**src/rtl/ifetch_queue.sv**
```systemverilog
// Instruction fetch queue: credit-limited word fetch with an in-order response FIFO and PC-tagged decode output.
// Latency: request accept to ins_valid_o is at least 2 cycles; decode backpressure holds the head, and issue stops once credits run out.

// Generic synchronous FIFO with flush; registered read port, one push and one pop per cycle.
// Latency: a push is visible on rdat_o the next cycle; pushing while full without a pop is dropped, and popping while empty is ignored.
module ifetch_queue_fifo #(
    parameter int unsigned W  = 8,
    parameter int unsigned AW = 2
) (
    input  logic          clk_i,
    input  logic          reset_i,
    input  logic          flush_i,
    input  logic          push_i,
    input  logic [W-1:0]  wdat_i,
    input  logic          pop_i,
    output logic [W-1:0]  rdat_o,
    output logic [AW:0]   count_o,
    output logic          empty_o
);
    localparam int unsigned DEPTH = 1 << AW;

    logic [W-1:0]  mem_q [DEPTH];
    logic [AW-1:0] wr_ptr_q;
    logic [AW-1:0] rd_ptr_q;
    logic [AW:0]   cnt_q;
    logic          full;
    logic          do_push;
    logic          do_pop;

    assign full    = (cnt_q == (AW+1)'(DEPTH));
    assign do_pop  = pop_i && (cnt_q != '0);
    assign do_push = push_i && (!full || do_pop);

    always_ff @(posedge clk_i) begin
        if (do_push && !flush_i && !reset_i) begin
            mem_q[wr_ptr_q] <= wdat_i;
        end
    end

    always_ff @(posedge clk_i) begin
        if (reset_i || flush_i) begin
            wr_ptr_q <= '0;
            rd_ptr_q <= '0;
            cnt_q    <= '0;
        end else begin
            if (do_push) begin
                wr_ptr_q <= wr_ptr_q + AW'(1);
            end
            if (do_pop) begin
                rd_ptr_q <= rd_ptr_q + AW'(1);
            end
            cnt_q <= cnt_q + (AW+1)'(do_push) - (AW+1)'(do_pop);
        end
    end

    assign rdat_o  = mem_q[rd_ptr_q];
    assign count_o = cnt_q;
    assign empty_o = (cnt_q == '0);
endmodule

module ifetch_queue #(
    parameter int unsigned C_FIFO_DEPTH_X = 2,
    parameter logic [31:0] C_RESET_VECTOR = 32'h0000_0000
) (
    input  logic        clk_i,
    input  logic        reset_i,
    output logic        ireqvalid_o,
    input  logic        ireqready_i,
    output logic [31:0] ireqaddr_o,
    input  logic        irspvalid_i,
    input  logic [31:0] irspdata_i,
    input  logic        irsperr_i,
    output logic        ins_valid_o,
    input  logic        ins_ready_i,
    output logic [31:0] ins_o,
    output logic [31:0] ins_pc_o,
    output logic        ins_err_o,
    input  logic        jump_i,
    input  logic [31:0] jump_addr_i
);
    localparam int unsigned   CW    = C_FIFO_DEPTH_X + 1;
    localparam logic [CW-1:0] DEPTH = CW'(1 << C_FIFO_DEPTH_X);

    typedef struct packed {
        logic        err;
        logic [31:0] pc;
        logic [31:0] dat;
    } ins_ent_t;

    logic [31:0]   fetch_pc_q;
    logic [31:0]   fetch_pc_d;
    logic [31:0]   ret_pc_q;
    logic [31:0]   ret_pc_d;
    logic [CW-1:0] outst_q;
    logic [CW-1:0] outst_d;
    logic [CW-1:0] disc_q;
    logic [CW-1:0] disc_d;
    logic [CW-1:0] fifo_cnt;
    logic [CW:0]   credit_used;
    logic          fifo_empty;
    logic          req_acc;
    logic          rsp_keep;
    logic          fifo_pop;
    logic [31:0]   jump_tgt;
    logic          jump_lsb_unused;
    ins_ent_t      push_ent;
    ins_ent_t      head_ent;

    assign jump_tgt        = {jump_addr_i[31:2], 2'b00};
    assign jump_lsb_unused = ^jump_addr_i[1:0];

    // Every issued request owns a FIFO slot until its response is popped or dropped.
    assign credit_used = {1'b0, fifo_cnt} + {1'b0, outst_q};
    assign ireqvalid_o = !reset_i && (credit_used < {1'b0, DEPTH});
    assign ireqaddr_o  = fetch_pc_q;
    assign req_acc     = ireqvalid_o && ireqready_i;

    assign rsp_keep = irspvalid_i && (disc_q == '0) && !jump_i;
    assign fifo_pop = ins_valid_o && ins_ready_i && !jump_i;
    assign push_ent = '{err: irsperr_i, pc: ret_pc_q, dat: irspdata_i};

    always_comb begin
        fetch_pc_d = fetch_pc_q;
        ret_pc_d   = ret_pc_q;
        disc_d     = disc_q;
        outst_d    = outst_q + CW'(req_acc) - CW'(irspvalid_i);
        if (jump_i) begin
            fetch_pc_d = jump_tgt;
            ret_pc_d   = jump_tgt;
            disc_d     = outst_d;
        end else begin
            if (req_acc) begin
                fetch_pc_d = fetch_pc_q + 32'd4;
            end
            if (rsp_keep) begin
                ret_pc_d = ret_pc_q + 32'd4;
            end
            if (irspvalid_i && (disc_q != '0)) begin
                disc_d = disc_q - CW'(1);
            end
        end
    end

    always_ff @(posedge clk_i) begin
        if (reset_i) begin
            fetch_pc_q <= C_RESET_VECTOR;
            ret_pc_q   <= C_RESET_VECTOR;
            outst_q    <= '0;
            disc_q     <= '0;
        end else begin
            fetch_pc_q <= fetch_pc_d;
            ret_pc_q   <= ret_pc_d;
            outst_q    <= outst_d;
            disc_q     <= disc_d;
        end
    end

    ifetch_queue_fifo #(
        .W  ($bits(ins_ent_t)),
        .AW (C_FIFO_DEPTH_X)
    ) u_fifo (
        .clk_i   (clk_i),
        .reset_i (reset_i),
        .flush_i (jump_i),
        .push_i  (rsp_keep),
        .wdat_i  (push_ent),
        .pop_i   (fifo_pop),
        .rdat_o  (head_ent),
        .count_o (fifo_cnt),
        .empty_o (fifo_empty)
    );

    assign ins_valid_o = !fifo_empty;
    assign ins_o       = head_ent.dat;
    assign ins_pc_o    = head_ent.pc;
    assign ins_err_o   = head_ent.err;
endmodule

```
**config.mk**
```make
export PLATFORM = ihp-sg13g2
export DESIGN_NAME = ifetch_queue
export DESIGN_NICKNAME = d
export VERILOG_FILES = /design/src/rtl/ifetch_queue.sv
export SDC_FILE = /design/constraint.sdc
export NUM_CORES = 1
export LEC_CHECK = 0
export ABC_AREA = 1
export BUFFER_PORTS_ARGS = -buffer_cell sg13g2_buf_2
export CAP_MARGIN = 25
export CORE_MARGIN = 22
export CORE_UTILIZATION = 63
export CTS_CLUSTER_DIAMETER = 150
export DETAILED_ROUTE_END_ITERATION = 6
export GPL_TIMING_DRIVEN = 1
export PLACE_DENSITY = 0.92
export SLEW_MARGIN = 40
export SYNTH_ARGS = -nofsm -noshare
export SYNTH_HDL_FRONTEND = slang
export SYNTH_SLANG_ARGS = --single-unit
```
**constraint.sdc**
```tcl
create_clock -name clk_i -period 4.3 [get_ports clk_i]
set_clock_uncertainty 0.1 [all_clocks]
set_input_delay 0.215 -clock clk_i [delete_from_list [all_inputs] [get_ports clk_i]]
set_output_delay 0.215 -clock clk_i [all_outputs]
set_load 0.02 [all_outputs]
```
==> qor.csv, run 1 <==
stage,metric,value,unit
run_status,run_status,"complete, no violations",
routing,routedLengthmetal2,31600,um
grt,grt_pass1_vias,13984,
power_and_ir_drop,power_density,240,nW/um^2
die,pin_count,170,
logic_synthesis,netlist_top_cells_area,"dfrbpq_1 (57%), nand2_1 (12%), o21ai_1 (9.0%)",
timing,tightest_slew,0.337,ns
clock_tree,numCtsBuffers,50,
hold_path,min_to,ret_pc_q[11],
logic_synthesis,muxShareOfSynthArea,0,
hold_path,hold_class,in2reg,
power_and_ir_drop,power_frac_comb,0.119,
timing,rsz0062_at_grt,no,
timing,fmax,0.336,GHz
logic_synthesis,synth-compound-area-share,0.199,
logic_synthesis,synth_top_area_cell,dfrbpq_1,
cells_and_area,multi_input_area,10500,sq um
timing,setup_viol,0,
timing,post-route-min-period,2.98,ns
routing,drc,0,
critical_path,end_kind,flop,
power_and_ir_drop,internal_power,6.71,mW
timing,whs,0.0433,ns
routing,first_pass_iters,5,
die,tap_cells,0,
power_and_ir_drop,p_sw,1.65,mW
clock_tree,clk_latency,0.32,ns
logic_synthesis,synth_cell_types,25,
timing,drv_fanout,0,
cells_and_area,fin_cells,2397,
power_and_ir_drop,switching_share,0.198,
die,dieArea,65300,sq um
logic_synthesis,synth_xor_area_frac,0.00876,
cells_and_area,final_layout_size_suffix_gt1_frac,0.0960,
logic_synthesis,syn_area_per_cell,15.6,sq um
routing,dr_total_vias,14374,
routing,viasPerCell,6.00,
clock_tree,cts_setup_buffers,0,
flow_run,cap_viol_max_count,0,
logic_synthesis,synth_top_area_share,0.569,
placed_design,gp_congestion,0.559,
clock_tree,clk_pin_slew,0.03,ns
critical_path,critPathLaunchType,flop,
grt,grt_max_degree,9,
clock_tree,clock_sinks,327,
logic_synthesis,synth_seq_cells,327,
logic_synthesis,synth-simple-area-share,0.164,
logic_synthesis,synth_flop_cell,dfrbpq_1,
power_and_ir_drop,p_leak,810,nW
critical_path,cp.arrival,3.07,ns
critical_path,r2r-end,ret_pc_q[31],
logic_synthesis,postSynthCellCount,1800,
routing,drt_iter0_drc,1049,
placed_design,dp_cells,2333,
timing,period_share,0.693,
hold_path,holdPathStages,3,
die,die_h,255,um
critical_path,cp.required,4.39,ns
timing,setup_tns,0,ns
cells_and_area,area_delta_synth_final,23.6,%
critical_path,reg2regPathDepth,16,
clock_tree,cts_buffer_depth,3,
logic_synthesis,yosysSeqAreaShare,0.569,
clock_tree,cts_root_buf,buf_8,
grt,overflow,0,
critical_path,critPathKind,reg2reg,
logic_synthesis,syn_area,28200,sq um
grt,track_usage,0.118,
placed_design,post-dp-hpwl,44000,um
power_and_ir_drop,ir_worst_vdd,7.38,mV
power_and_ir_drop,p_clk_frac,0.318,
cells_and_area,fill_cells,1667,
critical_path,cp_max_fo,7,
cells_and_area,seq_area,16000,sq um
hold_path,min_from,jump_addr_i[11],
grt,grt_pass1_wl,93800,um
timing,slew_headroom,0.866,
timing,slew_viol_final,0,
critical_path,ff2ff_setup_slack,1.32,ns
clock_tree,tritoncts,built,
critical_path,r2r_start,ret_pc_q[4],
routing,routedWlPerCell,24.9,um
power_and_ir_drop,seq_power_share,0.564,
die,core_region_area,43900,sq um
clock_tree,cts_resized,0,
routing,wl,59600,um
routing,routed-wl-metal4,3400,um
placed_design,portBuffers,163,
clock_tree,cts.htree.levels,3,
logic_synthesis,synth_comb_area_leader,compound AO/OA/AOI/OAI gates,
routing,metal3WireLength,24600,um
cells_and_area,finalNetCount,2462,
cells_and_area,antenna-diode-count,0,
routing,drtAntennaViolNets,0,
die,die_x,255,um
die,initial_utilization,0.641,
timing,finalHoldViolations,0,
die,num_rows,55,
logic_synthesis,yosysWarnings,1,
grt,antenna_found_initial,0,
==> sequential cells by signal, summed over array words and instances (netlist names), named ones only <==
register         flops
ireqaddr_o          30
outst_q              3
disc_q               3
u_fifo.rd_ptr_q      2
ret_pc_q            30
u_fifo.mem_q       252
u_fifo.wr_ptr_q      2
u_fifo.count_o       3
==> stage by stage <==
stage | setup slack, ns | util | total power, mW | area (sq um)
global route | 0.954 | 0.793 | 8.59 | 34800
finish | 1.32 | 0.793 | 8.36 | 34800
global placement | 1.59 | 0.736 | 5.66 | 32300
CTS | 1.39 | 0.793 | 8.37 | 34800
floorplan | 1.80 | - | 5.31 | 30600
detailed placement | 1.46 | 0.736 | 5.71 | 32300
==> Yosys cell counts (2+ instances only) <==
cell and instances:
nand2_1 456, nor3_1 17, nand3_1 48, xnor2_1 14
a221oi_1 4, nand2b_1 8, nor2_1 37, nor3_2 7
a21oi_1 220, xor2_1 3, a22oi_1 94, inv_1 130
o21ai_1 278, nand4_1 13, nor2b_1 3, nand2_2 2
buf_1 127, dfrbpq_1 327, nand3b_1 3, and2_1 4
==> final cells by class <==
type	count	share of cell area
Multi-Input combinational cell	1213	0.301
Clock inverter	1	0.000156
Timing Repair Buffer	338	0.0805
Clock buffer	57	0.0686
Sequential cell	327	0.460
Inverter	130	0.0203
Tie cell	331	0.0690
==> worst max path at each step <==
stage,from,endpoint,cells past startpoint
after floorplan,ireqaddr_o[2],ireqaddr_o[30],16
after global placement,ireqaddr_o[2],ireqaddr_o[31],16
after detailed placement,ireqaddr_o[2],ireqaddr_o[30],16
after CTS,ret_pc_q[4],ret_pc_q[31],16
after global routing,ret_pc_q[4],ret_pc_q[31],16
final,ret_pc_q[4],ret_pc_q[31],16
==> worst max-delay path: stages, from the launching register on <==
cell and delay (ns):
dfrbpq_1 0.18, inv_1 0.14, nor3_1 0.18, nand4_1 0.19, nor3_1 0.19, nand4_1 0.20
nor3_1 0.18, nand4_1 0.20, nor3_1 0.18, nand3_1 0.18, nor3_1 0.23, nand3_1 0.22
nor3_1 0.17, nand3_1 0.12, nand2_1 0.06, nand2_1 0.06, a21oi_1 0.07
==> cells in the final DEF, fill, tap and decap left out, types with 3 or more instances in the layout <==
cell and count:
xnor2_1 14, nand3_1 48, nand2b_1 8, nand3b_1 3, and2_1 4, nor3_1 17, dlygate4sd3_1 6, nor3_2 7
nand2_1 456, buf_8 9, tielo 4, o21ai_1 278, buf_16 48, dfrbpq_1 327, buf_1 169, a22oi_1 94
buf_2 163, tiehi 327, nor2_1 37, nand4_1 13, a21oi_1 220, inv_1 131, xor2_1 3, nor2b_1 3
a221oi_1 4
==> per-layer routing <==
metal / up-vias / share of wire / track usage
Metal5: - / 0.00042 / 0
Metal4: 2 / 0.057 / 0.00488
Metal3: 630 / 0.41 / 0.172
Metal2: 6558 / 0.53 / 0.313
Metal1: 7184 / - / -
==> logic make-up (layout without fill, tap and decap cells) <==
group                  Yosys count  in the layout
XOR/XNOR                        17             17
other                            2            331
AND/OR/NAND/NOR                599            599
buffers and inverters          258            526
flip-flops                     327            327
AO/OA/AOI/OAI                  597            597
==> power groups by stage <==
| stage | clock [mW] | combinational, mW | sequential [mW] |
|---|---|---|---|
| finish | 2.66 | 0.991 | 4.72 |
| global route | 2.76 | 1.09 | 4.74 |
| CTS | 2.66 | 0.993 | 4.71 |
| detailed placement | 0 | 0.970 | 4.74 |
| global placement | 0 | 0.935 | 4.72 |
| floorplan | 0 | 0.598 | 4.71 |
==> what timing repair did <==
action                                  4_1_cts  5_1_grt
hold endpoints to repair                     10        0
hold buffers                                  6        0
endpoints found under the setup margin        0        0
Note: power is estimated with default switching activity, not from simulation.
==> run 2: changes to the inputs <==
- CORE_UTILIZATION: 63 -> 53
- PLACE_DENSITY: 0.92 -> 0.82
- clock period: 4.3 -> 2.5 ns (I/O delays scaled with it)
==> run 2 against run 1 <==
Effect of this change:
- the flow now finishes with violations (setup timing)
- sequential cell count is the same
- setup slack got worse by 1.4 ns
- non-clock buffer count is 132 higher
- core utilization is 9.5 points lower
- register-to-register slack worse by 1.4 ns
- global-route usage fell by 1.7 points
- maximum frequency increased by 17%
- cell count rose by 5.5%
- design area is 4.8% higher
- largest cell class unchanged
- largest power group unchanged
==> qor.csv, run 2 (synthesis results as in run 1) <==
stage,metric,value,unit,change
run_status,run_status,finished with violations,,"was complete, no violations"
run_status,violations,setup timing,,
power_and_ir_drop,ir_worst_vdd,30.7,mV,was 7.38 mV
cells_and_area,final_layout_size_suffix_gt1_frac,0.109,,was 0.0960
routing,routedWlPerCell,24.1,um,was 24.9 um
routing,routed-wl-metal4,2690,um,was 3400 um
timing,setup_viol,4,,was 0
timing,tightest_slew,0.272,ns,was 0.337 ns
cells_and_area,seq_area,16000,sq um,about the same
cells_and_area,multi_input_area,10600,sq um,was 10500 sq um
critical_path,cpMaxStageDelayCell,dfrbpq_2,,was nor3_1
timing,drv_fanout,0,,unchanged
hold_path,hold_class,in2reg,,unchanged
grt,track_usage,0.102,,was 0.118
flow_run,cap_viol_max_count,0,,unchanged
clock_tree,cts_root_buf,buf_8,,unchanged
clock_tree,tritoncts,built,,unchanged
timing,finalHoldViolations,0,,unchanged
clock_tree,numCtsBuffers,50,,unchanged
hold_path,holdPathStages,5,,was 3
die,initial_utilization,0.539,,was 0.641
timing,fin_ws,-0.0472,ns,was 1.32 ns
critical_path,startpoint,ireqaddr_o[4],,was ret_pc_q[4]
cells_and_area,largest_reg_flops,252,,unchanged
grt,grt_pass1_wl,94300,um,was 93800 um
routing,first_pass_iters,5,,unchanged
critical_path,cp_cell_sequence,"nand3_1, nor2_2, nand4_1, nor3_2, nand4_1, nor3_2, nand4_1, nor3_2, nand3_1, nor3_2, nand3_1, buf_4, buf_1, nor2_2, inv_2, nand2b_1, nand3_1, a21oi_1",,"was inv_1, nor3_1, nand4_1, nor3_1, nand4_1, nor3_1, nand4_1, nor3_1, nand3_1, nor3_1, nand3_1, nor3_1, nand3_1, nand2_1, nand2_1, a21oi_1"
clock_tree,cts_buffer_depth,3,,unchanged
hold_path,min_to,ret_pc_q[3],,was ret_pc_q[11]
grt,grt_pass1_vias,14349,,was 13984
placed_design,portBuffers,163,,unchanged
die,die_h,275,um,was 255 um
die,dieArea,75400,sq um,was 65300 sq um
routing,viasPerCell,5.83,,was 6.00
cells_and_area,finalNetCount,2594,,was 2462
routing,drtAntennaViolNets,0,,unchanged
routing,drc,0,,unchanged
critical_path,reg2regPathDepth,18,,was 16
timing,slew_headroom,0.892,,was 0.866
die,num_rows,60,,was 55
clock_tree,clock_sinks,327,,unchanged
cells_and_area,final_common_cell,nand2_1,,unchanged
timing,whs,0.0251,ns,was 0.0433 ns
timing,fmax,0.393,GHz,was 0.336 GHz
placed_design,post-dp-hpwl,44200,um,was 44000 um
die,core_region_area,52300,sq um,was 43900 sq um
critical_path,cpPeakStageDelay,0.19,ns,was 0.23 ns
cells_and_area,antenna-diode-count,0,,unchanged
critical_path,r2r-end,ireqaddr_o[28],,was ret_pc_q[31]
grt,antenna_found_initial,0,,unchanged
die,die_x,275,um,was 255 um
timing,post-route-min-period,2.55,ns,was 2.98 ns
critical_path,r2r_start,ireqaddr_o[4],,was ret_pc_q[4]
grt,overflow,0,,unchanged
cells_and_area,area_delta_synth_final,29.5,%,was 23.6%
cells_and_area,fill_cells,2378,,was 1667
timing,slew_viol_final,0,,unchanged
routing,highest_layer,Metal5,,unchanged
routing,routedLengthmetal2,32100,um,was 31600 um
cells_and_area,final_core_util,0.698,,was 0.793
clock_tree,cts.htree.levels,3,,unchanged
placed_design,dp_slack,-0.0123,ns,was 1.46 ns
grt,grt_max_degree,9,,unchanged
die,tap_cells,0,,unchanged
routing,metal3WireLength,26300,um,was 24600 um
clock_tree,clk_pin_slew,0.03,ns,about the same
routing,drt_iter0_drc,876,,was 1049
cells_and_area,regMostFlops,u_fifo.mem_q,,unchanged
critical_path,cp_top_family,simple AND/OR/NAND/NOR gates,,unchanged
critical_path,end_kind,flop,,unchanged
placed_design,dp_cells,2377,,was 2333
die,pin_count,170,,unchanged
timing,setup_tns,-0.155,ns,was 0 ns
clock_tree,clk_latency,0.32,ns,about the same
placed_design,gp_congestion,0.555,,was 0.559
power_and_ir_drop,power_density,397,nW/um^2,was 240 nW/um^2
critical_path,ff2ff_setup_slack,-0.05,ns,was 1.32 ns
hold_path,min_from,jump_addr_i[3],,was jump_addr_i[11]
power_and_ir_drop,p_leak,1220,nW,was 810 nW
critical_path,critPathLaunchType,flop,,unchanged
timing,rsz0062_at_grt,yes,,was no
cells_and_area,fin_cells,2529,,was 2397
critical_path,critPathKind,reg2reg,,unchanged
critical_path,worst-path-buf-inv,3,,was 1
critical_path,cp_max_fo,3,,was 7
routing,dr_total_vias,14743,,was 14374
timing,period_share,1.02,,was 0.693
critical_path,cp.required,2.60,ns,was 4.39 ns
cells_and_area,final_cell_mix,"nand2_1 (450), tiehi (327), dfrbpq_1 (323)",,"was nand2_1 (456), dfrbpq_1 (327), tiehi (327)"
routing,wl,61100,um,was 59600 um
critical_path,cp.arrival,2.64,ns,was 3.07 ns
[run 2: cell types whose count changed in the layout (fill, tap and decap cells not counted), sizes merged]
cell	change
dlygate4sd3	+57
buf	+75
[run 2: repair_timing]
action | CTS | global route
pin swaps | 2 | 26
setup endpoints to repair | 3 | 13
hold buffers | 63 | 0
endpoints found under the hold margin | 188 | 0
setup buffers | 3 | 28
gates resized for setup | 0 | 28
[run 2: where the power goes]
part	total [mW]	internal (mW)	switching [mW]
combinational	1.77	0.686	1.09
clock	4.59	3.04	1.55
sequential	8.10	7.88	0.223
[run 2: final cells by class]
type                            instances  area share
Clock inverter                          1    0.000149
Timing Repair Buffer                  470       0.120
Inverter                              130      0.0197
Clock buffer                           57      0.0655
Multi-Input combinational cell       1213       0.290
Sequential cell                       327       0.439
Tie cell                              331      0.0658
[run 2: worst max-delay path by stage]
stage | slack (ns) | cells after the start | endpoint
after floorplan | 0.003 | 16 | ireqaddr_o[30]
after global placement | 0.09 | 17 | ret_pc_q[28]
after detailed placement | -0.01 | 16 | ireqaddr_o[31]
after CTS | 0.003 | 16 | ret_pc_q[31]
after global routing | -0.26 | 18 | ireqaddr_o[28]
final | -0.05 | 18 | ireqaddr_o[28]
[run 2: layer usage]
layer | up-vias | GRT usage
Metal1 | 7462 | -
Metal2 | 6750 | 0.258
Metal3 | 526 | 0.158
Metal4 | 5 | 0.00142
Metal5 | - | 0
[run 2: tightest hold or removal path, stage by stage]
cell	delay (ns)
buf_2	0.06
nand2_1	0.04
inv_1	0.06
a21oi_1	0.09
a21oi_1	0.04
[run 2: per-stage QoR]
step | instance area (sq um) | power (mW)
floorplan | 30600 | 9.12
CTS | 36200 | 14.5
finish | 36500 | 14.5
global route | 36500 | 14.9
detailed placement | 32700 | 9.84
global placement | 32700 | 9.77
==> run 3: changes to the inputs <==
- CORE_UTILIZATION: 53 -> 63
- PLACE_DENSITY: 0.82 -> 0.92
- SLEW_MARGIN: 40 -> not set
- clock period: 2.5 -> 3.05 ns (I/O delays scaled with it)
==> run 3 against run 2 <==
Effect of this change:
- the flow still finishes with violations (setup timing)
- critical endpoint is now ret_pc_q[13]
- non-clock buffer count down 33
- power is 18% lower
- die area fell by 13%
- design area is 1.3% lower
- clock power down 18%
==> qor.csv, run 3 (synthesis results as in run 1) <==
stage,metric,value,unit,change
routing,viasPerCell,6.14,,was 5.83
clock_tree,tritoncts,built,,unchanged
die,core_region_area,43900,sq um,was 52300 sq um
cells_and_area,final_core_util,0.820,,was 0.698
timing,slew_headroom,0.779,,was 0.892
power_and_ir_drop,power_density,330,nW/um^2,was 397 nW/um^2
critical_path,cpMaxStageDelayCell,nand4_1,,was dfrbpq_2
critical_path,cpPeakStageDelay,0.26,ns,was 0.19 ns
critical_path,cp_top_family,buffers and inverters,,was simple AND/OR/NAND/NOR gates
die,dieArea,65300,sq um,was 75400 sq um
critical_path,path_common_cell,buf_1,,
grt,grt_pass1_wl,99300,um,was 94300 um
die,initial_utilization,0.641,,was 0.539
cells_and_area,largest_reg_flops,252,,unchanged
timing,setup_viol,1,,was 4
clock_tree,cts.htree.levels,3,,unchanged
cells_and_area,fin_cells,2496,,was 2529
placed_design,dp_cells,2353,,was 2377
die,die_h,255,um,was 275 um
critical_path,path_depth,30,,was 18
placed_design,gp_congestion,0.563,,was 0.555
critical_path,ff2ff_setup_slack,-0.03,ns,was -0.05 ns
clock_tree,clk_pin_slew,0.03,ns,about the same
timing,period_share,1.01,,was 1.02
hold_path,hold_class,in2reg,,unchanged
placed_design,post-dp-hpwl,44500,um,was 44200 um
die,pin_count,170,,unchanged
critical_path,r2r-end,ret_pc_q[13],,was ireqaddr_o[28]
grt,grt_pass1_vias,14550,,was 14349
critical_path,startpoint,ret_pc_q[2],,was ireqaddr_o[4]
timing,slew_viol_final,0,,unchanged
timing,tightest_slew,0.554,ns,was 0.272 ns
critical_path,cp_max_fo,5,,was 3
critical_path,cp.arrival,3.17,ns,was 2.64 ns
die,die_x,255,um,was 275 um
routing,first_pass_iters,5,,unchanged
clock_tree,clock_sinks,327,,unchanged
timing,setup_tns,-0.0315,ns,was -0.155 ns
placed_design,placedInstanceArea,32500,sq um,was 32700 sq um
critical_path,end_kind,flop,,unchanged
critical_path,critPathKind,reg2reg,,unchanged
power_and_ir_drop,p_leak,781,nW,was 1220 nW
routing,routedLengthmetal2,33600,um,was 32100 um
critical_path,cp-endpoint,ret_pc_q[13],,was ireqaddr_o[28]
routing,drc,0,,unchanged
grt,overflow,0,,unchanged
cells_and_area,fill_cells,1491,,was 2378
run_status,run_status,finished with violations,,unchanged
cells_and_area,regMostFlops,u_fifo.mem_q,,unchanged
critical_path,worst-path-buf-inv,23,,was 3
routing,drtAntennaViolNets,0,,unchanged
timing,drv_fanout,0,,unchanged
routing,drt_iter0_drc,1193,,was 876
critical_path,cp.required,3.14,ns,was 2.60 ns
cells_and_area,final_cell_mix,"nand2_1 (456), dfrbpq_1 (327), tiehi (327)",,"was nand2_1 (450), tiehi (327), dfrbpq_1 (323)"
timing,finalHoldViolations,0,,unchanged
die,tap_cells,0,,unchanged
timing,whs,0.0270,ns,was 0.0251 ns
grt,grt_max_degree,9,,unchanged
clock_tree,cts_root_buf,buf_8,,unchanged
critical_path,reg2regPathDepth,30,,was 18
routing,wl,64900,um,was 61100 um
power_and_ir_drop,fin_total_pwr,11.9,mW,was 14.5 mW
run_status,violations,setup timing,,unchanged
cells_and_area,area_delta_synth_final,27.9,%,was 29.5%
cells_and_area,stdcell_area,36000,sq um,was 36500 sq um
timing,fin_ws,-0.0315,ns,was -0.0472 ns
clock_tree,cts_buffer_depth,3,,unchanged
timing,fmax,0.325,GHz,was 0.393 GHz
critical_path,critPathLaunchType,flop,,unchanged
timing,post-route-min-period,3.08,ns,was 2.55 ns
placed_design,dp_slack,0.154,ns,was -0.0123 ns
placed_design,portBuffers,163,,unchanged
grt,track_usage,0.126,,was 0.102
clock_tree,clk_latency,0.32,ns,about the same
flow_run,cap_viol_max_count,0,,unchanged
cells_and_area,finalNetCount,2561,,was 2594
cells_and_area,final_layout_size_suffix_gt1_frac,0.0998,,was 0.109
routing,routed-wl-metal4,5010,um,was 2690 um
grt,antenna_found_initial,0,,unchanged
clock_tree,numCtsBuffers,50,,unchanged
routing,metal3WireLength,26300,um,about the same
routing,routedWlPerCell,26.0,um,was 24.1 um
cells_and_area,antenna-diode-count,0,,unchanged
power_and_ir_drop,ir_worst_vdd,5.99,mV,was 30.7 mV
die,num_rows,55,,was 60
critical_path,r2r_start,ret_pc_q[2],,was ireqaddr_o[4]
cells_and_area,final_common_cell,nand2_1,,unchanged
routing,dr_total_vias,15330,,was 14743
[run 3: layout make-up]
type	instances	area, sq um	share of cell area
sequential	327	16000	0.445
multi-input combinational	1213	10500	0.292
timing repair buffer	437	3990	0.111
tie	331	2400	0.0667
clock buffer	57	2390	0.0664
inverter	130	708	0.0196
clock inverter	1	5.44	0.000151
[run 3: power by group]
part,internal [mW],total (mW),switching (mW)
clock,2.49,3.76,1.27
sequential,6.46,6.65,0.190
combinational,0.546,1.47,0.919
total,9.49,11.9,2.38
[run 3: worst register-to-register path, delay by kind of cell (launching register included)]
kind            cells  stage delay, ns
flops               1            0.23
compound gates      1            0.06
simple gates        6            0.91
buf+inv            23            1.67
[run 3: metal layers]
| layer | track usage | share of wire |
|---|---|---|
| Metal3 | 0.180 | 0.40 |
| Metal4 | 0.00535 | 0.077 |
| Metal2 | 0.336 | 0.52 |
| Metal5 | 0 | 0.00046 |
[run 3: worst min-delay path by stage]
| stage | start | end | slack [ns] | cells past startpoint |
|---|---|---|---|---|
| after floorplan | jump_addr_i[6] | ret_pc_q[6] | 0.17 | 2 |
| after global placement | u_fifo.mem_q[0][52] | u_fifo.mem_q[0][52] | 0.18 | 2 |
| after detailed placement | u_fifo.mem_q[0][21] | u_fifo.mem_q[0][21] | 0.18 | 2 |
| after CTS | jump_addr_i[21] | ireqaddr_o[21] | 0.0003 | 5 |
| after global routing | irspdata_i[23] | u_fifo.mem_q[2][23] | 0.01 | 3 |
| final | irspdata_i[21] | u_fifo.mem_q[1][21] | 0.03 | 3 |
[run 3: what timing repair did]
| item | CTS | global route |
|---|---|---|
| setup buffers | 0 | 33 |
| hold buffers | 52 | 0 |
| resized for setup | 0 | 2 |
| endpoints found under the setup margin | 0 | 7 |
| hold endpoints to repair | 151 | 0 |
